This run uses the IHP SG13G2 PDK with a modified .lib file. The gates' delay, capacitance and power values were changed, so the results differ from those of the original IHP SG13G2. The other PDK files (.lef, .gds, wire RC) are unchanged.

### config.mk
export PLATFORM = ihp-sg13g2
export DESIGN_NAME = uart_tx_fifo_flat
export DESIGN_NICKNAME = d
export VERILOG_FILES = /design/src/rtl/uart_tx_fifo_if.sv /design/src/rtl/uart_tx_fifo.sv /design/src/flat_wrapper.sv
export SDC_FILE = /design/constraint.sdc
export NUM_CORES = 1
export LEC_CHECK = 0
export ABC_AREA = 1
export BUFFER_PORTS_ARGS = -buffer_cell sg13g2_buf_2
export CORE_ASPECT_RATIO = 0.5
export CORE_UTILIZATION = 57
export CTS_CLUSTER_DIAMETER = 120
export DETAILED_ROUTE_END_ITERATION = 10
export LIB_FILES = /design/modified/sg13g2_stdcell_typ_1p20V_25C.lib
export PLACE_DENSITY_LB_ADDON = 0.15
export SYNTH_ARGS = -nofsm -noshare
export SYNTH_HDL_FRONTEND = slang
export SYNTH_SLANG_ARGS = --single-unit
### constraint.sdc
create_clock -name clk -period 6.4 [get_ports clk]
set_clock_uncertainty 0.2 [all_clocks]
set_input_delay 0.32 -clock clk [delete_from_list [all_inputs] [get_ports clk]]
set_output_delay 0.32 -clock clk [all_outputs]
set_load 0.05 [all_outputs]
### src/rtl/uart_tx_fifo_if.sv
// ============================================================================
// Module   : uart_tx_fifo_if
// Summary  : Valid/ready word handshake between a producer and the UART
//            transmit FIFO.
// Revision : 1.0 - initial release
// ============================================================================
`default_nettype none

interface uart_tx_fifo_if #(
   parameter int DATA_BITS = 8
) ();

   logic                 tx_valid;
   logic [DATA_BITS-1:0] tx_data;
   logic                 tx_ready;

   // Producer side
   modport master (
      output tx_valid,
      output tx_data,
      input  tx_ready
   );

   // Transmitter side
   modport slave (
      input  tx_valid,
      input  tx_data,
      output tx_ready
   );

endinterface

`default_nettype wire

### src/rtl/uart_tx_fifo.sv
// ============================================================================
// Module   : uart_tx_fifo
// Summary  : Single-clock UART transmitter with integrated transmit FIFO and
//            internal baud counter. Configurable data width, parity and stop
//            bits; words arrive over a valid/ready handshake.
// Revision : 1.0 - initial release
// ============================================================================
`default_nettype none

module uart_tx_fifo #(
   parameter int CLKS_PER_BIT = 868,
   parameter int DATA_BITS    = 8,
   parameter int PARITY       = 0,
   parameter int STOP_BITS    = 1,
   parameter int FIFO_DEPTH   = 16
) (
   input  logic                          clk,
   input  logic                          reset,
   uart_tx_fifo_if.slave                 tx,
   output logic                          tx_busy,
   output logic [$clog2(FIFO_DEPTH):0]   fifo_count,
   output logic                          RsTx
);

   localparam int ADDR_W = $clog2(FIFO_DEPTH);
   localparam int CNT_W  = ADDR_W + 1;
   localparam int BAUD_W = $clog2(CLKS_PER_BIT);
   localparam int IDX_W  = $clog2(DATA_BITS);

   localparam logic [CNT_W-1:0]  c_depth     = CNT_W'(FIFO_DEPTH);
   localparam logic [BAUD_W-1:0] c_last_baud = BAUD_W'(CLKS_PER_BIT - 1);
   localparam logic [IDX_W-1:0]  c_last_bit  = IDX_W'(DATA_BITS - 1);
   localparam logic              c_last_stop = 1'(STOP_BITS - 1);
   localparam bit                c_has_par   = (PARITY != 0);

   typedef enum logic [2:0] {
      S_IDLE   = 3'd0,
      S_START  = 3'd1,
      S_DATA   = 3'd2,
      S_PARITY = 3'd3,
      S_STOP   = 3'd4
   } state_t;

   // FIFO storage and bookkeeping
   logic [DATA_BITS-1:0] r_mem [FIFO_DEPTH];
   logic [ADDR_W-1:0]    r_wr_ptr;
   logic [ADDR_W-1:0]    r_rd_ptr;
   logic [CNT_W-1:0]     r_count;

   logic                 w_ready;
   logic                 w_push;
   logic                 w_pop;
   logic                 w_has_word;
   logic [DATA_BITS-1:0] w_head;
   logic                 w_head_par;

   // Transmit FSM registers and their next values
   state_t               r_state;
   state_t               w_state_n;
   logic [BAUD_W-1:0]    r_baud;
   logic [BAUD_W-1:0]    w_baud_n;
   logic [IDX_W-1:0]     r_bit;
   logic [IDX_W-1:0]     w_bit_n;
   logic [IDX_W-1:0]     w_bit_inc;
   logic                 r_stop;
   logic                 w_stop_n;
   logic [DATA_BITS-1:0] r_word;
   logic [DATA_BITS-1:0] w_word_n;
   logic                 r_par;
   logic                 w_par_n;
   logic                 r_line;
   logic                 w_line_n;

   logic                 w_baud_end;
   logic                 w_last_bit;
   logic                 w_last_stop;

   // Ready comes only from the registered count, so no combinational path
   // runs from tx_valid back to tx_ready.
   assign w_ready     = (r_count < c_depth);
   assign w_push      = tx.tx_valid && w_ready;
   assign w_has_word  = (r_count != '0);
   assign w_head      = r_mem[r_rd_ptr];

   assign w_baud_end  = (r_baud == c_last_baud);
   assign w_last_bit  = (r_bit == c_last_bit);
   assign w_last_stop = (r_stop == c_last_stop);
   assign w_bit_inc   = r_bit + IDX_W'(1);

   assign tx.tx_ready = w_ready;
   assign fifo_count  = r_count;
   assign tx_busy     = (r_state != S_IDLE);
   assign RsTx        = r_line;

   // Parity of the word being popped is captured with it, so the shift of
   // the data bits never has to be undone later in the frame.
   generate
      if (PARITY == 2) begin : g_par_odd
         assign w_head_par = ~(^w_head);
      end else begin : g_par_even
         assign w_head_par = ^w_head;
      end
   endgenerate

   // FIFO storage write; contents need no reset because the count gates reads.
   always_ff @(posedge clk) begin
      if (w_push) begin
         r_mem[r_wr_ptr] <= tx.tx_data;
      end
   end

   // FIFO pointers wrap naturally; fullness is tracked by the count alone.
   always_ff @(posedge clk) begin
      if (reset) begin
         r_wr_ptr <= '0;
         r_rd_ptr <= '0;
         r_count  <= '0;
      end else begin
         if (w_push) begin
            r_wr_ptr <= r_wr_ptr + ADDR_W'(1);
         end
         if (w_pop) begin
            r_rd_ptr <= r_rd_ptr + ADDR_W'(1);
         end
         case ({w_push, w_pop})
            2'b10:   r_count <= r_count + CNT_W'(1);
            2'b01:   r_count <= r_count - CNT_W'(1);
            default: r_count <= r_count;
         endcase
      end
   end

   // FSM state, counters, latched word and the registered serial line.
   always_ff @(posedge clk) begin
      if (reset) begin
         r_state <= S_IDLE;
         r_baud  <= '0;
         r_bit   <= '0;
         r_stop  <= 1'b0;
         r_word  <= '0;
         r_par   <= 1'b0;
         r_line  <= 1'b1;
      end else begin
         r_state <= w_state_n;
         r_baud  <= w_baud_n;
         r_bit   <= w_bit_n;
         r_stop  <= w_stop_n;
         r_word  <= w_word_n;
         r_par   <= w_par_n;
         r_line  <= w_line_n;
      end
   end

   // Next state, next line level and pop; the line is computed one cycle
   // ahead so it is driven straight from a flop.
   always_comb begin
      w_state_n = r_state;
      w_baud_n  = r_baud + BAUD_W'(1);
      w_bit_n   = r_bit;
      w_stop_n  = r_stop;
      w_word_n  = r_word;
      w_par_n   = r_par;
      w_line_n  = r_line;
      w_pop     = 1'b0;

      case (r_state)
         S_IDLE: begin
            w_baud_n = '0;
            w_line_n = 1'b1;
            if (w_has_word) begin
               w_pop     = 1'b1;
               w_state_n = S_START;
               w_word_n  = w_head;
               w_par_n   = w_head_par;
               w_line_n  = 1'b0;
            end
         end

         S_START: begin
            if (w_baud_end) begin
               w_state_n = S_DATA;
               w_baud_n  = '0;
               w_bit_n   = '0;
               w_line_n  = r_word[0];
            end
         end

         S_DATA: begin
            if (w_baud_end) begin
               w_baud_n = '0;
               if (w_last_bit) begin
                  if (c_has_par) begin
                     w_state_n = S_PARITY;
                     w_line_n  = r_par;
                  end else begin
                     w_state_n = S_STOP;
                     w_stop_n  = 1'b0;
                     w_line_n  = 1'b1;
                  end
               end else begin
                  w_bit_n  = w_bit_inc;
                  w_line_n = r_word[w_bit_inc];
               end
            end
         end

         S_PARITY: begin
            if (w_baud_end) begin
               w_state_n = S_STOP;
               w_baud_n  = '0;
               w_stop_n  = 1'b0;
               w_line_n  = 1'b1;
            end
         end

         S_STOP: begin
            if (w_baud_end) begin
               w_baud_n = '0;
               if (w_last_stop) begin
                  // Back-to-back frames start with no idle gap.
                  if (w_has_word) begin
                     w_pop     = 1'b1;
                     w_state_n = S_START;
                     w_word_n  = w_head;
                     w_par_n   = w_head_par;
                     w_line_n  = 1'b0;
                  end else begin
                     w_state_n = S_IDLE;
                     w_line_n  = 1'b1;
                  end
               end else begin
                  w_stop_n = r_stop + 1'b1;
                  w_line_n = 1'b1;
               end
            end
         end

         default: begin
            w_state_n = S_IDLE;
            w_baud_n  = '0;
            w_line_n  = 1'b1;
         end
      endcase
   end

endmodule

`default_nettype wire

### src/flat_wrapper.sv
// flat-port wrapper written by rule: the top's interface ports become plain ports
module uart_tx_fifo_flat 
#(
   parameter int CLKS_PER_BIT = 868,
   parameter int DATA_BITS    = 8,
   parameter int PARITY       = 0,
   parameter int STOP_BITS    = 1,
   parameter int FIFO_DEPTH   = 16
)
  (clk, reset, tx_busy, fifo_count, RsTx, tx_tx_valid, tx_tx_data, tx_tx_ready);
  uart_tx_fifo_if #(.DATA_BITS(DATA_BITS)) tx_i ();
  input  logic clk;
  input  logic reset;
  output logic tx_busy;
  output logic [$clog2(FIFO_DEPTH):0] fifo_count;
  output logic RsTx;
  input wire logic [$bits(tx_i.tx_valid)-1:0] tx_tx_valid;
  input wire logic [$bits(tx_i.tx_data)-1:0] tx_tx_data;
  output wire logic [$bits(tx_i.tx_ready)-1:0] tx_tx_ready;
  assign tx_i.tx_valid = tx_tx_valid;
  assign tx_i.tx_data = tx_tx_data;
  assign tx_tx_ready = tx_i.tx_ready;
  uart_tx_fifo #(.CLKS_PER_BIT(CLKS_PER_BIT), .DATA_BITS(DATA_BITS), .PARITY(PARITY), .STOP_BITS(STOP_BITS), .FIFO_DEPTH(FIFO_DEPTH)) u_core (.clk(clk), .reset(reset), .tx(tx_i), .tx_busy(tx_busy), .fifo_count(fifo_count), .RsTx(RsTx));
endmodule
### ihp-sg13g2_excerpts/config.mk
# Some lines of ihp-sg13g2/config.mk
# A value set with ?= is a default, which the design's own settings replace.
export DONT_USE_CELLS += \
sg13g2_lgcp_1 \
sg13g2_sighold \
sg13g2_slgcp_1 \
sg13g2_dfrbp_2
export MIN_ROUTING_LAYER    ?= Metal2
export MAX_ROUTING_LAYER    ?= Metal5
### ihp-sg13g2_excerpts/tech.lef
# Some lines of ihp-sg13g2/lef/sg13g2_tech.lef
LAYER Metal1
  TYPE ROUTING ;
  DIRECTION HORIZONTAL ;
  PITCH 0.42 ;
  WIDTH 0.16 ;
END Metal1
LAYER Metal2
  TYPE ROUTING ;
  DIRECTION VERTICAL ;
  PITCH 0.48 ;
  WIDTH 0.20 ;
END Metal2
LAYER Metal3
  TYPE ROUTING ;
  DIRECTION HORIZONTAL ;
  PITCH 0.42 ;
  WIDTH 0.20 ;
END Metal3
LAYER Metal4
  TYPE ROUTING ;
  DIRECTION VERTICAL ;
  PITCH 0.48 ;
  WIDTH 0.20 ;
END Metal4
LAYER Metal5
  TYPE ROUTING ;
  DIRECTION HORIZONTAL ;
  PITCH 0.42 ;
  WIDTH 0.20 ;
END Metal5
# Some lines of ihp-sg13g2/lef/sg13g2_stdcell.lef
SITE CoreSite
  CLASS CORE ;
  SIZE 0.48 BY 3.78 ;
END CoreSite
### ihp-sg13g2_excerpts/setRC.tcl
# Some lines of ihp-sg13g2/setRC.tcl
# kohm/um and pF/um, for estimates until the routed wires are extracted.
set_layer_rc -layer Metal2 -resistance 2.53519E-03 -capacitance 1.69121E-04
set_layer_rc -layer Metal3 -resistance 1.54329E-03 -capacitance 1.82832E-04
set_layer_rc -layer Metal4 -resistance 6.31424E-04 -capacitance 1.66454E-04
set_layer_rc -layer Metal5 -resistance 6.84051E-04 -capacitance 8.57431E-05
set_wire_rc -signal -resistance 2.07259E-03 -capacitance 1.73072E-04
set_wire_rc -clock -resistance 2.48603E-03 -capacitance 1.44812E-04
### ihp-sg13g2_excerpts/modified/cells.lib
/* modified .lib (not the original values) */
/* Excerpt of the modified library that the flow read. Cells: for some kinds of gate, the type with
   the most total area after synthesis of the first run. It also covers part of the worst setup path
   after layout of the first run. Delay tables are given for some arcs of that path, cut to the rows
   and columns near its slews and loads. Where several tables fit an arc's edges, the slowest sets
   its delay; tables that set no delay on this path are left out. The other tables are samples, cut
   to their first index points. Everything else is left out. */
/* /design/modified/sg13g2_stdcell_typ_1p20V_25C.lib (modified) */
library (sg13g2_stdcell_typ_1p20V_25C) {
  delay_model : table_lookup;
  capacitive_load_unit (1,pf);
  leakage_power_unit : "1pW";
  time_unit : "1ns";
  voltage_unit : "1V";
  input_threshold_pct_fall : 50;
  input_threshold_pct_rise : 50;
  nom_voltage : 1.2;
  output_threshold_pct_fall : 50;
  output_threshold_pct_rise : 50;
  slew_lower_threshold_pct_fall : 20;
  slew_lower_threshold_pct_rise : 20;
  slew_upper_threshold_pct_fall : 80;
  slew_upper_threshold_pct_rise : 80;
  power_lut_template (POWER_7x7ds1) {
    variable_1 : input_transition_time;
    variable_2 : total_output_net_capacitance;
  }
  lu_table_template (TIMING_DELAY_7x7ds1) {
    variable_1 : input_net_transition;
    variable_2 : total_output_net_capacitance;
  }
  power_lut_template (passive_POWER_7x1ds1) {
    variable_1 : input_transition_time;
  }
  cell (sg13g2_a21oi_1) {
    area : 9.072;
    cell_leakage_power : 123.635;
    pin (Y) {
      direction : "output";
      function : "!((A1*A2)+B1)";
      max_capacitance : 0.3;
      timing () {
        related_pin : "B1";
        timing_sense : negative_unate;
        timing_type : combinational;
        when : "(A1 * !A2)";
        cell_fall (TIMING_DELAY_7x7ds1) {
          index_1 ("0.0966, 0.174");
          index_2 ("0.001, 0.0234");
          values ( \
            "0.0621084, 0.169937", \
            "0.0784558, 0.218577" \
          );
        }
      }
      internal_power () {
        related_pin : "B1";
        rise_power (POWER_7x7ds1) {
          index_1 ("0.0186, 0.0966, 0.174");
          index_2 ("0.001, 0.0234, 0.039");
          values ( \
            "0.00246935, 0.00296204, 0.00291659", \
            "0.0024039, 0.00268801, 0.0027409", \
            "0.00257347, 0.00260372, 0.00266924" \
          );
        }
      }
    }
    pin (A1) {
      direction : "input";
      capacitance : 0.00334545;
      rise_capacitance : 0.00331437;
      fall_capacitance : 0.00337653;
    }
    pin (A2) {
      direction : "input";
      capacitance : 0.00338493;
      rise_capacitance : 0.00343636;
      fall_capacitance : 0.00333351;
    }
    pin (B1) {
      direction : "input";
      capacitance : 0.0031949;
      rise_capacitance : 0.00327317;
      fall_capacitance : 0.00311665;
    }
  }
  cell (sg13g2_and2_1) {
    area : 9.072;
    cell_leakage_power : 196.782;
    pin (X) {
      direction : "output";
      function : "(A*B)";
      max_capacitance : 0.3;
      timing () {
        related_pin : "A";
        timing_sense : positive_unate;
        timing_type : combinational;
        cell_rise (TIMING_DELAY_7x7ds1) {
          index_1 ("0.0186, 0.0966");
          index_2 ("0.001, 0.0234, 0.039");
          values ( \
            "0.0709383, 0.144538, 0.1913", \
            "0.105381, 0.180022, 0.226703" \
          );
        }
      }
    }
    pin (A) {
      direction : "input";
      capacitance : 0.00264426;
      rise_capacitance : 0.00264614;
      fall_capacitance : 0.00264237;
    }
    pin (B) {
      direction : "input";
      capacitance : 0.00263756;
      rise_capacitance : 0.00269308;
      fall_capacitance : 0.00258205;
    }
  }
  cell (sg13g2_buf_1) {
    area : 7.2576;
    cell_leakage_power : 169.888;
    pin (X) {
      direction : "output";
      function : "A";
      max_capacitance : 0.3;
      timing () {
        related_pin : "A";
        timing_sense : positive_unate;
        timing_type : combinational;
        cell_fall (TIMING_DELAY_7x7ds1) {
          index_1 ("0.6408, 1.263");
          index_2 ("0.039, 0.0648, 0.108");
          values ( \
            "0.280438, 0.339684, 0.438201", \
            "0.339052, 0.398687, 0.497081" \
          );
        }
      }
    }
    pin (A) {
      direction : "input";
      capacitance : 0.00262553;
      rise_capacitance : 0.00265957;
      fall_capacitance : 0.0025915;
    }
  }
  cell (sg13g2_dfrbpq_1) {
    area : 48.9888;
    cell_leakage_power : 857.667;
    pin (Q) {
      direction : "output";
      function : "IQ";
      max_capacitance : 0.3;
      timing () {
        related_pin : "CLK";
        timing_sense : non_unate;
        timing_type : rising_edge;
        cell_fall (TIMING_DELAY_7x7ds1) {
          index_1 ("0.0186, 0.0966");
          index_2 ("0.0234, 0.039");
          values ( \
            "0.359683, 0.419217", \
            "0.424587, 0.484357" \
          );
        }
      }
    }
    pin (CLK) {
      direction : "input";
      capacitance : 0.00337901;
      rise_capacitance : 0.00362261;
      fall_capacitance : 0.00309481;
      internal_power () {
        rise_power (passive_POWER_7x1ds1) {
          index_1 ("0.0186, 0.0966, 0.174");
          values ( \
            "0.0202156, 0.0195087, 0.019557" \
          );
        }
      }
    }
    pin (D) {
      direction : "input";
      capacitance : 0.00173194;
      rise_capacitance : 0.00171963;
      fall_capacitance : 0.00174426;
    }
    pin (RESET_B) {
      direction : "input";
      capacitance : 0.00620573;
      rise_capacitance : 0.00621784;
      fall_capacitance : 0.00619562;
    }
    ff (IQ,IQN) {
      clear : "RESET_B'";
      clocked_on : "CLK";
      next_state : "D";
    }
  }
  cell (sg13g2_inv_1) {
    area : 5.4432;
    cell_leakage_power : 134.827;
    pin (Y) {
      direction : "output";
      function : "!(A)";
      max_capacitance : 0.3;
    }
    pin (A) {
      direction : "input";
      capacitance : 0.00444455;
      rise_capacitance : 0.00452476;
      fall_capacitance : 0.00436435;
    }
  }
  cell (sg13g2_inv_2) {
    area : 7.2576;
    pin (Y) {
      direction : "output";
      function : "!(A)";
      max_capacitance : 0.6;
      timing () {
        related_pin : "A";
        timing_sense : negative_unate;
        timing_type : combinational;
        cell_rise (TIMING_DELAY_7x7ds1) {
          index_1 ("0.0966, 0.174");
          index_2 ("0.001, 0.0468");
          values ( \
            "0.0515052, 0.193875", \
            "0.0632295, 0.244961" \
          );
        }
      }
    }
    pin (A) {
      direction : "input";
      capacitance : 0.00879606;
      rise_capacitance : 0.00895342;
      fall_capacitance : 0.00863869;
    }
  }
  cell (sg13g2_mux2_1) {
    area : 18.144;
    cell_leakage_power : 537.019;
    pin (X) {
      direction : "output";
      function : "(!S*A0)+(S*A1)";
      max_capacitance : 0.3;
      timing () {
        related_pin : "A0";
        timing_sense : positive_unate;
        timing_type : combinational;
        cell_rise (TIMING_DELAY_7x7ds1) {
          index_1 ("0.0186, 0.0966");
          index_2 ("0.001, 0.0234");
          values ( \
            "0.0972031, 0.184091", \
            "0.140898, 0.228195" \
          );
        }
      }
    }
    pin (A0) {
      direction : "input";
      capacitance : 0.00425424;
      rise_capacitance : 0.00431921;
      fall_capacitance : 0.00418926;
    }
    pin (A1) {
      direction : "input";
      capacitance : 0.00441345;
      rise_capacitance : 0.00447816;
      fall_capacitance : 0.00434875;
    }
    pin (S) {
      direction : "input";
      capacitance : 0.00772697;
      rise_capacitance : 0.00779778;
      fall_capacitance : 0.00765617;
    }
  }
  cell (sg13g2_nand2_2) {
    area : 10.8864;
    pin (Y) {
      direction : "output";
      function : "!(A*B)";
      max_capacitance : 0.6;
      timing () {
        related_pin : "A";
        timing_sense : negative_unate;
        timing_type : combinational;
        cell_fall (TIMING_DELAY_7x7ds1) {
          index_1 ("0.0186, 0.0966, 0.174");
          index_2 ("0.001, 0.0468, 0.078");
          values ( \
            "0.0502438, 0.232561, 0.352923", \
            "0.0880822, 0.307492, 0.429316", \
            "0.109432, 0.372576, 0.501873" \
          );
        }
      }
    }
    pin (A) {
      direction : "input";
      capacitance : 0.0082756;
      rise_capacitance : 0.00841265;
      fall_capacitance : 0.00813856;
    }
    pin (B) {
      direction : "input";
      capacitance : 0.00845543;
      rise_capacitance : 0.00880942;
      fall_capacitance : 0.00810145;
    }
  }
  cell (sg13g2_nand3_1) {
    area : 9.072;
    cell_leakage_power : 177.857;
    pin (Y) {
      direction : "output";
      function : "!(A*B*C)";
      max_capacitance : 0.3;
    }
    pin (A) {
      direction : "input";
      capacitance : 0.00426206;
      rise_capacitance : 0.0043153;
      fall_capacitance : 0.00420882;
    }
    pin (B) {
      direction : "input";
      capacitance : 0.00445405;
      rise_capacitance : 0.00461007;
      fall_capacitance : 0.00429802;
    }
    pin (C) {
      direction : "input";
      capacitance : 0.00440917;
      rise_capacitance : 0.00458837;
      fall_capacitance : 0.00422997;
    }
  }
  cell (sg13g2_nor2_1) {
    area : 7.2576;
    cell_leakage_power : 160.042;
    pin (Y) {
      direction : "output";
      function : "!(A+B)";
      max_capacitance : 0.3;
      timing () {
        related_pin : "B";
        timing_sense : negative_unate;
        timing_type : combinational;
        cell_rise (TIMING_DELAY_7x7ds1) {
          index_1 ("0.0186, 0.0966, 0.174, 0.3294");
          index_2 ("0.001, 0.0234, 0.039");
          values ( \
            "0.0457224, 0.21657, 0.33279", \
            "0.0752306, 0.262113, 0.378461", \
            "0.0911697, 0.305019, 0.423028", \
            "0.112922, 0.380377, 0.510587" \
          );
        }
      }
      internal_power () {
        related_pin : "B";
        rise_power (POWER_7x7ds1) {
          index_1 ("0.0186, 0.0966");
          index_2 ("0.001, 0.0234, 0.039");
          values ( \
            "0.00349966, 0.00415423, 0.00415816", \
            "0.00336897, 0.00375739, 0.00381304" \
          );
        }
      }
    }
    pin (A) {
      direction : "input";
      capacitance : 0.00468265;
      rise_capacitance : 0.00463876;
      fall_capacitance : 0.00472654;
    }
    pin (B) {
      direction : "input";
      capacitance : 0.00449535;
      rise_capacitance : 0.00460887;
      fall_capacitance : 0.00438182;
    }
  }
  cell (sg13g2_o21ai_1) {
    area : 9.072;
    cell_leakage_power : 154.501;
    pin (Y) {
      direction : "output";
      function : "!((A1+A2)*B1)";
      max_capacitance : 0.3;
      timing () {
        related_pin : "A1";
        timing_sense : negative_unate;
        timing_type : combinational;
        cell_rise (TIMING_DELAY_7x7ds1) {
          index_1 ("0.0186, 0.0966");
          index_2 ("0.001, 0.0234");
          values ( \
            "0.114967, 0.384638", \
            "0.163999, 0.440375" \
          );
        }
      }
    }
    pin (A1) {
      direction : "input";
      capacitance : 0.00495618;
      rise_capacitance : 0.00509234;
      fall_capacitance : 0.00482001;
    }
    pin (A2) {
      direction : "input";
      capacitance : 0.00491068;
      rise_capacitance : 0.00518548;
      fall_capacitance : 0.00463588;
    }
    pin (B1) {
      direction : "input";
      capacitance : 0.00471816;
      rise_capacitance : 0.00485044;
      fall_capacitance : 0.00458587;
    }
  }
  cell (sg13g2_tiehi) {
    area : 7.2576;
    cell_leakage_power : 91.7444;
    pin (L_HI) {
      direction : "output";
      function : "1";
    }
  }
  cell (sg13g2_xnor2_1) {
    area : 14.5152;
    cell_leakage_power : 381.743;
    pin (Y) {
      direction : "output";
      function : "!(A^B)";
      max_capacitance : 0.3;
      timing () {
        related_pin : "A";
        timing_sense : non_unate;
        timing_type : combinational;
        cell_rise (TIMING_DELAY_7x7ds1) {
          index_1 ("0.0186, 0.0966, 0.174");
          index_2 ("0.001, 0.0234, 0.039");
          values ( \
            "0.102809, 0.352324, 0.522296", \
            "0.154862, 0.413122, 0.583781", \
            "0.187199, 0.465634, 0.637767" \
          );
        }
      }
    }
    pin (A) {
      direction : "input";
      capacitance : 0.00635262;
      rise_capacitance : 0.00639013;
      fall_capacitance : 0.00631512;
    }
    pin (B) {
      direction : "input";
      capacitance : 0.00574979;
      rise_capacitance : 0.00577386;
      fall_capacitance : 0.00572572;
    }
  }
}
# results with the modified .lib
* Use of the excerpt's cells after synthesis of the first run
** Cells by type
- dfrbpq_1 :: number 170, area of all instances 8328.1 um^2
- a21oi_1 :: number 213, area of all instances 1932.3 um^2
- nor2_1 :: number 201, area of all instances 1458.8 um^2
- inv_1 :: number 108, area of all instances 587.9 um^2
- mux2_1 :: number 23, area of all instances 417.3 um^2
- buf_1 :: number 57, area of all instances 413.7 um^2
- o21ai_1 :: number 31, area of all instances 281.2 um^2
- nand3_1 :: number 22, area of all instances 199.6 um^2
- and2_1 :: number 16, area of all instances 145.2 um^2
- nand2_2 :: number 4, area of all instances 43.5 um^2
- xnor2_1 :: number 2, area of all instances 29.0 um^2
- inv_2 :: number 3, area of all instances 21.8 um^2
- tiehi :: number 1, area of all instances 7.3 um^2
- other types (15) :: number 120, area of all instances 1153.5 um^2
- total :: number 971, area of all instances 15019.1 um^2

* Worst setup path after layout of the first run, arc by arc
Loads are pin plus wire capacitance. Wire resistance can move a delay away from a plain table lookup.
** Launch
- Path type :: flip-flop to flip-flop
- Launch clock arrival :: 0.4074 ns
** Arc by arc
- dfrbpq_1 :: pins CLK -> Q, edges rise -> fall, wire delay to the input 0.0000 ns, input slew 0.0308 ns, output load 0.0240 pF, arc delay 0.3722 ns
- inv_2 :: pins A -> Y, edges fall -> rise, wire delay to the input 0.0001 ns, input slew 0.1367 ns, output load 0.0242 pF, arc delay 0.1400 ns
- nand2_2 :: pins A -> Y, edges rise -> fall, wire delay to the input 0.0002 ns, input slew 0.1168 ns, output load 0.0418 pF, arc delay 0.2985 ns
- nor3_1 :: pins C -> Y, edges fall -> rise, wire delay to the input 0.0012 ns, input slew 0.2693 ns, output load 0.0368 pF, arc delay 0.6085 ns
- nand2_1 :: pins A -> Y, edges rise -> fall, wire delay to the input 0.0010 ns, input slew 0.6329 ns, output load 0.0544 pF, arc delay 0.9478 ns
- buf_1 :: pins A -> X, edges fall -> fall, wire delay to the input 0.0014 ns, input slew 0.7591 ns, output load 0.0405 pF, arc delay 0.2946 ns
- nor2_1 :: pins B -> Y, edges fall -> rise, wire delay to the input 0.0004 ns, input slew 0.1404 ns, output load 0.0052 pF, arc delay 0.1224 ns
- a21oi_1 :: pins B1 -> Y, edges rise -> fall, wire delay to the input 0.0000 ns, input slew 0.1026 ns, output load 0.0047 pF, arc delay 0.0817 ns
** At the end point
- Arrival time :: 3.2773 ns
- Required time :: 6.3752 ns
- Slack :: 3.0979 ns

# results with the modified .lib
==> results.txt, run 1 <==
status - finished with violations
failing checks - max-fanout violations
setup violators final - 0
Core Rows - 29
CTS tree - done
CP delay by family, top - simple AND/OR/NAND/NOR gates
count of antenna-violating nets left after detailed routing - 0
vias - 6846
Post-DP Area - 0.0165 mm2
sequential share of the synthesized area - 0.554
post-CTS setup buffer count - 0
DR vias/cell - 5.55
CTS Root Cell - buf_8
reg2reg setup slack - 3100 ps
clock buffer depth - 3
Least-Margin Pin Slew - 759 ps
GRT Metal4 Usage - 0.000562
Ys Warns - 1
Hold Fails Final Rpt - 0
Yosys top cell area share - 0.554
simple-gate share of the synthesized area - 0.184
max_cap viols - 0
Starting Density - 0.598
Slew HR - 0.697
DR iter-0 viols - 424
XOR/XNOR share of the synthesized area - 0.00387
Post-Syn Instances - 971
max-fanout violation count - 1
via count of the first global-routing pass - 7116
DR WL Metal4 - 889 um
DRC violations left - 0
Metal2 usage - 0.219
Final GP Congestion - 0.507
max-slew violations - 0
Design Area, Final - 0.0181 mm2
largest net degree at the start of global routing - 17
synthesized area - 0.0150 mm2
max incr delay on CP - 950 ps
largest cells by area after synthesis - dfrbpq_1, a21oi_1, nor2_1
Ant. Diodes - 0
multiplexer share of the synthesized area - 0.0278
Fmax - 303 MHz
Avg Inst Size Synth - 15.5 um2
Top FF cell, synth - dfrbpq_1
Pleak - 877 nW
post-DP HPWL - 22.0 mm
Die Y - 150 um
buffers added on ports - 18
Final min period - 3300 ps
Worst R2R End - u_core.r_mem[2][2]
Most Crowded Layer GR - Metal2
layout net count - 1237
WL/cell - 23.5 um
overall global routing resource usage - 0.101
area grow syn2layout - 20.8%
Num CTS Buffers - 49
wl on Metal2 - 12.9 mm
Total Routed Length - 29.0 mm
largest area contributor in the netlist - dfrbpq_1
worst hold path depth - 3
CP Launch Type - register
IR drop worst, VDD - 3.49 mV
crit-path cells - inv_2 -> nand2_2 -> nor3_1 -> nand2_1 -> buf_1 -> nor2_1 -> a21oi_1
Slowest cell on crit path - nand2_1
CP Buf/Inv Count - 2
FF-to-FF Start - u_core.fifo_count[4]
share of cells above drive strength 1 - 0.0818
Compound-Gate Fraction of Synth Area - 0.161
CP max FO - 8
Skew-Pair Late Insertion Delay - 410 ps
RSZ-0062 raised after global routing - no
CP Capture Type - register
pwr/cell area - 308 mW/mm2
Die W - 265 um
kind of critical path - reg2reg
clk sinks - 170
# resized after CTS - 0
GRT Metal3 Usage - 0.188
Worst EP required - 6380 ps
Die ar. - 0.0396 mm2
routed wl Metal3 - 15.2 mm
post-synthesis register bit count - 170
Post-synth top cells - a21oi_1, nor2_1, dfrbpq_1, inv_1, buf_1
Clock transition at path regs - 30 ps
Netlist cell types - 28
IO Pins - 19
Tap Cells - 0
crit share post-route - 0.516
Pre-antenna DRT Iters - 5
main combinational cell family by area after synthesis - simple AND/OR/NAND/NOR gates
Sum Neg Setup Slack - 0 ps
critical path arrival - 3280 ps
Hold Startpoint - tx_tx_data[0]
Worst Hold End - u_core.r_mem[6][0]
overall power - 5.58 mW
H-tree depth - 5
Hold Crit Class - in2reg
initial antenna violation count - 0
worst reg2reg path depth - 7
wire length of the first global-routing pass - 46.4 mm
total gr overflow - 0
Core ar. - 0.0251 mm2
most numerous cell in the Yosys netlist - a21oi_1
[worst max path at each step]
stage,from,slack [ps],end,cells past startpoint
after floorplan,u_core.fifo_count[4],3060,u_core.fifo_count[4],14
after global placement,u_core.fifo_count[4],3370,u_core.r_mem[2][3],7
after detailed placement,u_core.fifo_count[4],3280,u_core.r_mem[2][2],7
after CTS,u_core.fifo_count[4],3250,u_core.r_mem[2][2],7
after global routing,u_core.fifo_count[4],2900,u_core.r_mem[2][2],7
final,u_core.fifo_count[4],3100,u_core.r_mem[2][2],7
[flip-flops by register name (all words and copies together), names as in the netlist, 3 cells and up, named ones only]
name               cells
u_core.r_word          8
u_core.r_mem         128
u_core.r_rd_ptr        4
u_core.r_wr_ptr        4
u_core.fifo_count      5
u_core.r_bit           3
u_core.r_baud         10
u_core.r_state         3
[cell families after synthesis]
logic type | count (synthesis)
other cells | 1
mux | 23
buf+inv | 169
compound gates | 261
xor+xnor | 4
simple gates | 343
flops | 170
[layout by cell type (no fill, tap or decap), drive strengths merged]
cell type / netlist / final
nor2: 208 / 208
xor2: 2 / 2
tiehi: 1 / 170
a221oi: 3 / 3
a22oi: 12 / 12
nand2: 30 / 30
a21oi: 215 / 215
mux2: 23 / 23
nand2b: 14 / 14
nor4: 3 / 3
dfrbpq: 170 / 170
xnor2: 2 / 2
nand3: 22 / 22
nor2b: 14 / 14
o21ai: 31 / 31
nor3: 34 / 34
and2: 16 / 16
and3: 2 / 2
buf: 57 / 150
inv: 112 / 112
dlygate4sd3: 0 / 1
[per-stage QoR]
stage,hold WS [ps],cells,setup WS (ps),utilization
3_3_place_gp,277,1174,3370,0.658
5_1_grt,40.6,1234,2900,0.723
4_1_cts,14.6,1234,3250,0.723
6_report,55.3,1234,3100,0.723
3_5_place_dp,288,1174,3280,0.658
2_1_floorplan,257,1140,3060,-
[cell type report]
cell class                 count  area [um2]
sequential                   170        8330
fill                        1121        6960
multi-input combinational    631        5650
clock buffer                  59        1590
tie                          170        1230
timing repair buffer          92         709
inverter                     112         621
[worst register-to-register path: stages, from the launching register on]
cell and delay, ps:
dfrbpq_1 370, inv_2 140, nand2_2 300, nor3_1 610
nand2_1 950, buf_1 300, nor2_1 120, a21oi_1 80
[layer usage]
layer / share of wire / vias up
Metal3: 0.52 / 168
Metal4: 0.031 / 4
Metal5: 0.00055 / -
Metal1: - / 3656
Metal2: 0.44 / 3018
[power breakdown]
group          total (mW)  internal (mW)  switching, mW
sequential           3.12           3.03         0.0935
clock                1.76           1.35          0.404
combinational       0.700          0.279          0.420
[timing repair]
item,CTS,global route
hold endpoints to repair,2,0
setup endpoints to repair,0,0
hold buffers,1,0
Power figures use the tool's default switching activity.
==> run 2, diff against run 1 <==
Settings changed: CORE_UTILIZATION 57 to 55.
Clock period 6.4 ns to 2.7 ns, I/O delays scaled along.
# results with the modified .lib
==> results.txt, run 2 (synthesis gave the netlist of run 1 again) <==
IO Pins - 19 (unchanged)
Total Routed Length - 29.0 mm (about the same)
Clock transition at path regs - 30 ps (about the same)
setup violators final - 0 (unchanged)
wl on Metal2 - 13.8 mm (+7.6%)
CTS tree - done
IR drop worst, VDD - 12.3 mV (+250%)
Die W - 269 um (+1.6%)
Starting Density - 0.568 (-0.0307)
initial antenna violation count - 0 (unchanged)
max incr delay on CP - 330 ps (-620 ps)
overall global routing resource usage - 0.0957 (-0.00553)
WL/cell - 22.6 um (-3.8%)
Ant. Diodes - 0 (unchanged)
Num CTS Buffers - 49 (unchanged)
Hold Crit Class - in2reg
wire length of the first global-routing pass - 46.6 mm (+0.53%)
Hold Fails Final Rpt - 0 (unchanged)
Die Y - 152 um (+1.4%)
largest net degree at the start of global routing - 17 (unchanged)
Slowest cell on crit path - dfrbpq_1
routed wl Metal3 - 14.5 mm (-4.7%)
total gr overflow - 0 (unchanged)
vias - 6993 (+2.1%)
CTS Root Cell - buf_8
Least-Margin Pin Slew - 452 ps (-308 ps)
Non-Filler Instances - 1283 (+4.0%)
layout net count - 1286 (+4.0%)
Die ar. - 0.0408 mm2 (+3.0%)
post-layout util - 0.707 (-0.0155)
crit-path cells - nor2_2 -> inv_2 -> nor2_2 -> inv_2 -> nor3_2 -> buf_4 -> inv_4 -> nor2_2 -> nor2_2 -> inv_2 -> nor2_2 -> nor2_2 -> nor2_1 -> nor2_1 -> nor2_1 -> nor2b_1 -> nor2b_1 -> nor2b_1
placed instance count - 1208 (+2.9%)
commonest non-fill, non-tap cell in the layout - a21oi_1
crit share post-route - 0.948 (+0.432)
max_cap viols - 0 (unchanged)
Sum Neg Setup Slack - 0 ps (unchanged)
Fmax - 391 MHz (+29%)
clock buffer depth - 3 (unchanged)
Worst EP required - 2690 ps (-3690 ps)
count of antenna-violating nets left after detailed routing - 0 (unchanged)
kind of critical path - reg2reg
critical path arrival - 2550 ps (-730 ps)
status - finished with violations
RSZ-0062 raised after global routing - yes
area grow syn2layout - 24.5%
H-tree depth - 5 (unchanged)
post-DP HPWL - 21.6 mm (-1.9%)
failing checks - max-fanout violations
hold_ws - 109 ps (+53.3 ps)
Final GP Congestion - 0.470 (-7.2%)
DR vias/cell - 5.45 (-1.8%)
Slew HR - 0.820 (+0.123)
clk sinks - 170 (unchanged)
Skew-Pair Late Insertion Delay - 400 ps (about the same)
share of cells above drive strength 1 - 0.111 (+0.0296)
max-fanout violation count - 1 (unchanged)
Core Rows - 30 (+3.4%)
pwr/cell area - 717 mW/mm2 (+130%)
Core ar. - 0.0265 mm2 (+5.4%)
DR WL Metal4 - 647 um (-27%)
CP Launch Type - register
buffers added on ports - 18 (unchanged)
DR iter-0 viols - 375 (-12%)
Pre-antenna DRT Iters - 5 (unchanged)
Tap Cells - 0 (unchanged)
max-slew violations - 0 (unchanged)
top flop regs - u_core.r_mem: 128 flops, u_core.r_baud: 10 flops, u_core.r_word: 8 flops
most frequent cells in the layout - a21oi_1, nor2_1, tiehi, dfrbpq_1, inv_1
Pleak - 961 nW (+9.7%)
max FFs per register - 128 (unchanged)
Final min period - 2560 ps (-743 ps)
CP max FO - 5 (-3)
CP Capture Type - register
crit-path most repeated cell - nor2_2
DRC violations left - 0 (unchanged)
via count of the first global-routing pass - 7313 (+2.8%)
Reg with most FFs - u_core.r_mem
run 2: changes by cell type in the layout (fill, tap and decap cells not counted), moves of 6 or more:
cell,before,now
buf_1,73,99
buf_2,28,39
dlygate4sd3_1,1,10
dfrbpq_1,170,163
dfrbpq_2,0,7
inv_1,108,102
run 2: report_power, final:
part           total, mW  internal, mW  switching [mW]
registers           7.37          7.18           0.189
clock network       4.17          3.21           0.958
logic               1.87         0.792            1.08
total               13.4          11.2            2.22
run 2: stage by stage:
| step | setup WS, ps | total power, mW | instance area (um2) |
|---|---|---|---|
| detailed placement | 3.31 | 9.19 | 16800 |
| global route | -135 | 13.8 | 18700 |
| floorplan | -160 | 8.67 | 16300 |
| CTS | 30.4 | 13.4 | 18600 |
| global placement | 101 | 9.13 | 16800 |
| finish | 141 | 13.4 | 18700 |
run 2: critical path, delay by kind of cell, from the launching register on:
family | cells | cell delay [ps]
simple gates | 13 | 1260
buf+inv | 5 | 540
flops | 1 | 330
run 2: final timing paths:
check,from,to,slack (ps),depth (start not counted)
worst max-delay path,u_core.r_state[1],u_core.fifo_count[4],140,18
worst min-delay path,reset,u_core.fifo_count[0],110,3
worst max register to register,u_core.r_state[1],u_core.fifo_count[4],140,18
worst min register to register,u_core.r_baud[0],u_core.r_baud[0],310,1
run 2: cell type report:
type / count / area, um2
sequential: 170 / 8340
fill: 1212 / 7750
multi-input combinational: 631 / 5710
clock buffer: 59 / 1590
tie: 170 / 1230
timing repair buffer: 141 / 1190
inverter: 112 / 635
run 2: layer usage:
metal	share of wire	global-route usage
Metal5	0	0
Metal4	0.022	0.000847
Metal3	0.50	0.171
Metal2	0.48	0.215
run 2: what timing repair did:
action	4_1_cts	5_1_grt
pin swaps	0	5
hold buffers	10	0
endpoints found under the hold margin	72	0
resized for setup	0	21
cloned	0	0
setup endpoints to repair	1	45
setup buffers	2	4
==> run 3, diff against run 2 <==
Settings changed: ABC_AREA 1 to default.
# results with the modified .lib
==> results.txt, run 3 <==
status - finished with violations
failing checks - max-fanout violations
Post-synth top cells - dfrbpq_1, mux2_1, buf_1, nor2_1, mux4_1
reg2reg setup slack - 130 ps (about the same)
number of fillers in the final layout - 1050 (-13%)
setup violators final - 0 (unchanged)
IO Pins - 19 (unchanged)
Setup crit start - u_core.r_baud[0]
Die ar. - 0.0395 mm2 (-3.1%)
DR vias/cell - 5.80 (+6.5%)
Starting Density - 0.577 (+0.00903)
via count of the first global-routing pass - 5463 (-25%)
RSZ-0062 raised after global routing - no
CP endpoint - u_core.r_rd_ptr[2]
Design Area, Final - 0.0177 mm2 (-5.5%)
CP Launch Type - register
post-synthesis register bit count - 170 (unchanged)
crit share post-route - 0.953 (+0.00480)
FF-to-FF Start - u_core.r_baud[0]
overall global routing resource usage - 0.0839 (-0.0118)
WL/cell - 27.7 um (+22%)
Sum Neg Setup Slack - 0 ps (unchanged)
Tap Cells - 0 (unchanged)
Netlist cell types - 32 (+14%)
Post-Syn Instances - 609 (-37%)
max FFs per register - 128 (unchanged)
Fmax - 389 MHz (-0.50%)
DRC violations left - 0 (unchanged)
IR drop worst, VDD - 8.14 mV (-34%)
Avg Inst Size Synth - 23.7 um2 (+53%)
DR iter-0 viols - 238 (-37%)
max-fanout violation count - 1 (unchanged)
largest area contributor in the netlist - dfrbpq_1
most frequent cells in the layout - dfrbpq_1, tiehi, mux2_1, buf_1
area grow syn2layout - 22.4%
max-slew violations - 0 (unchanged)
layout net count - 875 (-32%)
Post-DP Area - 0.0159 mm2 (-5.3%)
max_cap viols - 0 (unchanged)
CP Capture Type - register
post-DP HPWL - 17.3 mm (-20%)
Ys Warns - 1 (unchanged)
Slew HR - 0.761 (-0.0587)
critical path arrival - 2530 ps (-20 ps)
clock buffer depth - 3 (unchanged)
vias - 5060 (-28%)
Yosys top cell area share - 0.577 (+0.0220)
initial antenna violation count - 0 (unchanged)
top flop regs - u_core.r_mem: 128 flops, u_core.r_baud: 10 flops, u_core.r_word: 8 flops
Worst EP required - 2660 ps (-30 ps)
CTS tree - done
CP max FO - 6 (+1)
Final GP Congestion - 0.451 (-4.0%)
Core Rows - 29 (-3.3%)
synthesized area - 0.0144 mm2 (-3.8%)
Hold Crit Class - in2reg
largest cells by area after synthesis - dfrbpq_1, mux2_1, mux4_1
Final min period - 2570 ps (+13.0 ps)
pwr/cell area - 708 mW/mm2 (-1.1%)
CTS Root Cell - buf_8
Skew-Pair Late Insertion Delay - 400 ps (about the same)
H-tree depth - 5 (unchanged)
buffers added on ports - 18 (unchanged)
largest net degree at the start of global routing - 17 (unchanged)
clk sinks - 170 (unchanged)
Die W - 264 um (-1.7%)
Hold Fails Final Rpt - 0 (unchanged)
sequential share of the synthesized area - 0.577 (+0.0220)
Reg area - 0.00833 mm2 (-0.15%)
Total Routed Length - 24.1 mm (-17%)
Worst R2R End - u_core.r_rd_ptr[2]
Die Y - 150 um (-1.5%)
Ant. Diodes - 0 (unchanged)
Pre-antenna DRT Iters - 4 (-1)
Multi-input gate area - 0.00558 mm2 (-2.4%)
Top FF cell, synth - dfrbpq_1
Clock transition at path regs - 30 ps (about the same)
setup ws final - 128 ps (-13.0 ps)
count of antenna-violating nets left after detailed routing - 0 (unchanged)
Reg with most FFs - u_core.r_mem
Pleak - 955 nW (-0.69%)
worst slack, placed - 98.1 ps (+94.8 ps)
worst reg2reg path depth - 7 (-11)
total gr overflow - 0 (unchanged)
share of cells above drive strength 1 - 0.106 (-0.00595)
Least-Margin Pin Slew - 599 ps (+147 ps)
Core ar. - 0.0250 mm2 (-5.3%)
kind of critical path - reg2reg
Num CTS Buffers - 49 (unchanged)
wire length of the first global-routing pass - 38.3 mm (-18%)
most numerous cell in the Yosys netlist - dfrbpq_1
run 3: cell families (layout without fill, tap and decap cells):
| logic type | Yosys count | in the layout | share of synthesized area |
|---|---|---|---|
| flip-flops | 170 | 170 | 0.577 |
| other | 1 | 170 | 0.000502 |
| AO/OA/AOI/OAI | 63 | 63 | 0.0455 |
| XOR/XNOR | 16 | 16 | 0.0161 |
| AND/OR/NAND/NOR | 116 | 116 | 0.0701 |
| buffers and inverters | 76 | 170 | 0.0373 |
| multiplexers | 167 | 167 | 0.254 |
run 3: stage by stage:
stage                     total power, mW  hold slack (ps)  cells  utilization
after CTS                            12.5             2.78    869        0.705
after global routing                 12.8             11.3    872        0.706
final                                12.5             26.0    872        0.706
after floorplan                      8.09              141    778            -
after global placement               8.35              170    803        0.636
after detailed placement             8.37              181    803        0.636
run 3: power by group:
part / switching, mW / internal (mW)
combinational: 0.620 / 0.702
sequential: 0.141 / 6.92
clock: 0.934 / 3.21
total: 1.69 / 10.8
run 3: worst max-delay path, cell delays in order (launching register included):
cell      delay [ps]
dfrbpq_1         400
nand2_2          170
or4_1            370
o21ai_1          210
buf_1            210
nand4_1          320
xor2_1           310
nor2_1           150
run 3: per-layer routing:
| layer | GRT usage | routed length (um) | part of all wire | up-vias |
|---|---|---|---|---|
| Metal4 | 0 | 423 | 0.018 | 0 |
| Metal1 | - | - | - | 2692 |
| Metal2 | 0.198 | 12100 | 0.50 | 2299 |
| Metal5 | 0 | 0 | 0 | - |
| Metal3 | 0.143 | 11600 | 0.48 | 69 |
run 3: repair_timing:
| item | CTS | global route |
|---|---|---|
| endpoints found under the hold margin | 32 | 0 |
| setup buffers | 0 | 3 |
| resized for setup | 0 | 1 |
| endpoints found under the setup margin | 0 | 19 |
| hold buffers | 7 | 0 |
run 3: final cells by class:
class,instances,share of cell area
flip-flops and latches,170,0.471
multi-input cells,362,0.315
clock buffers,59,0.0902
tie cells,170,0.0698
repair buffers,97,0.0490
inverters,14,0.00452
run 3: how the worst min path moves through the flow:
| stage | cells after the start | slack [ps] | endpoint | start |
|---|---|---|---|---|
| finish | 3 | 30 | u_core.r_mem[1][7] | tx_tx_data[7] |
| global route | 3 | 10 | u_core.r_mem[1][7] | tx_tx_data[7] |
| CTS | 3 | 3 | u_core.r_mem[15][5] | tx_tx_data[5] |
| detailed placement | 2 | 180 | u_core.r_state[2] | reset |
| global placement | 2 | 170 | u_core.r_state[2] | reset |
| floorplan | 1 | 140 | u_core.RsTx | reset |
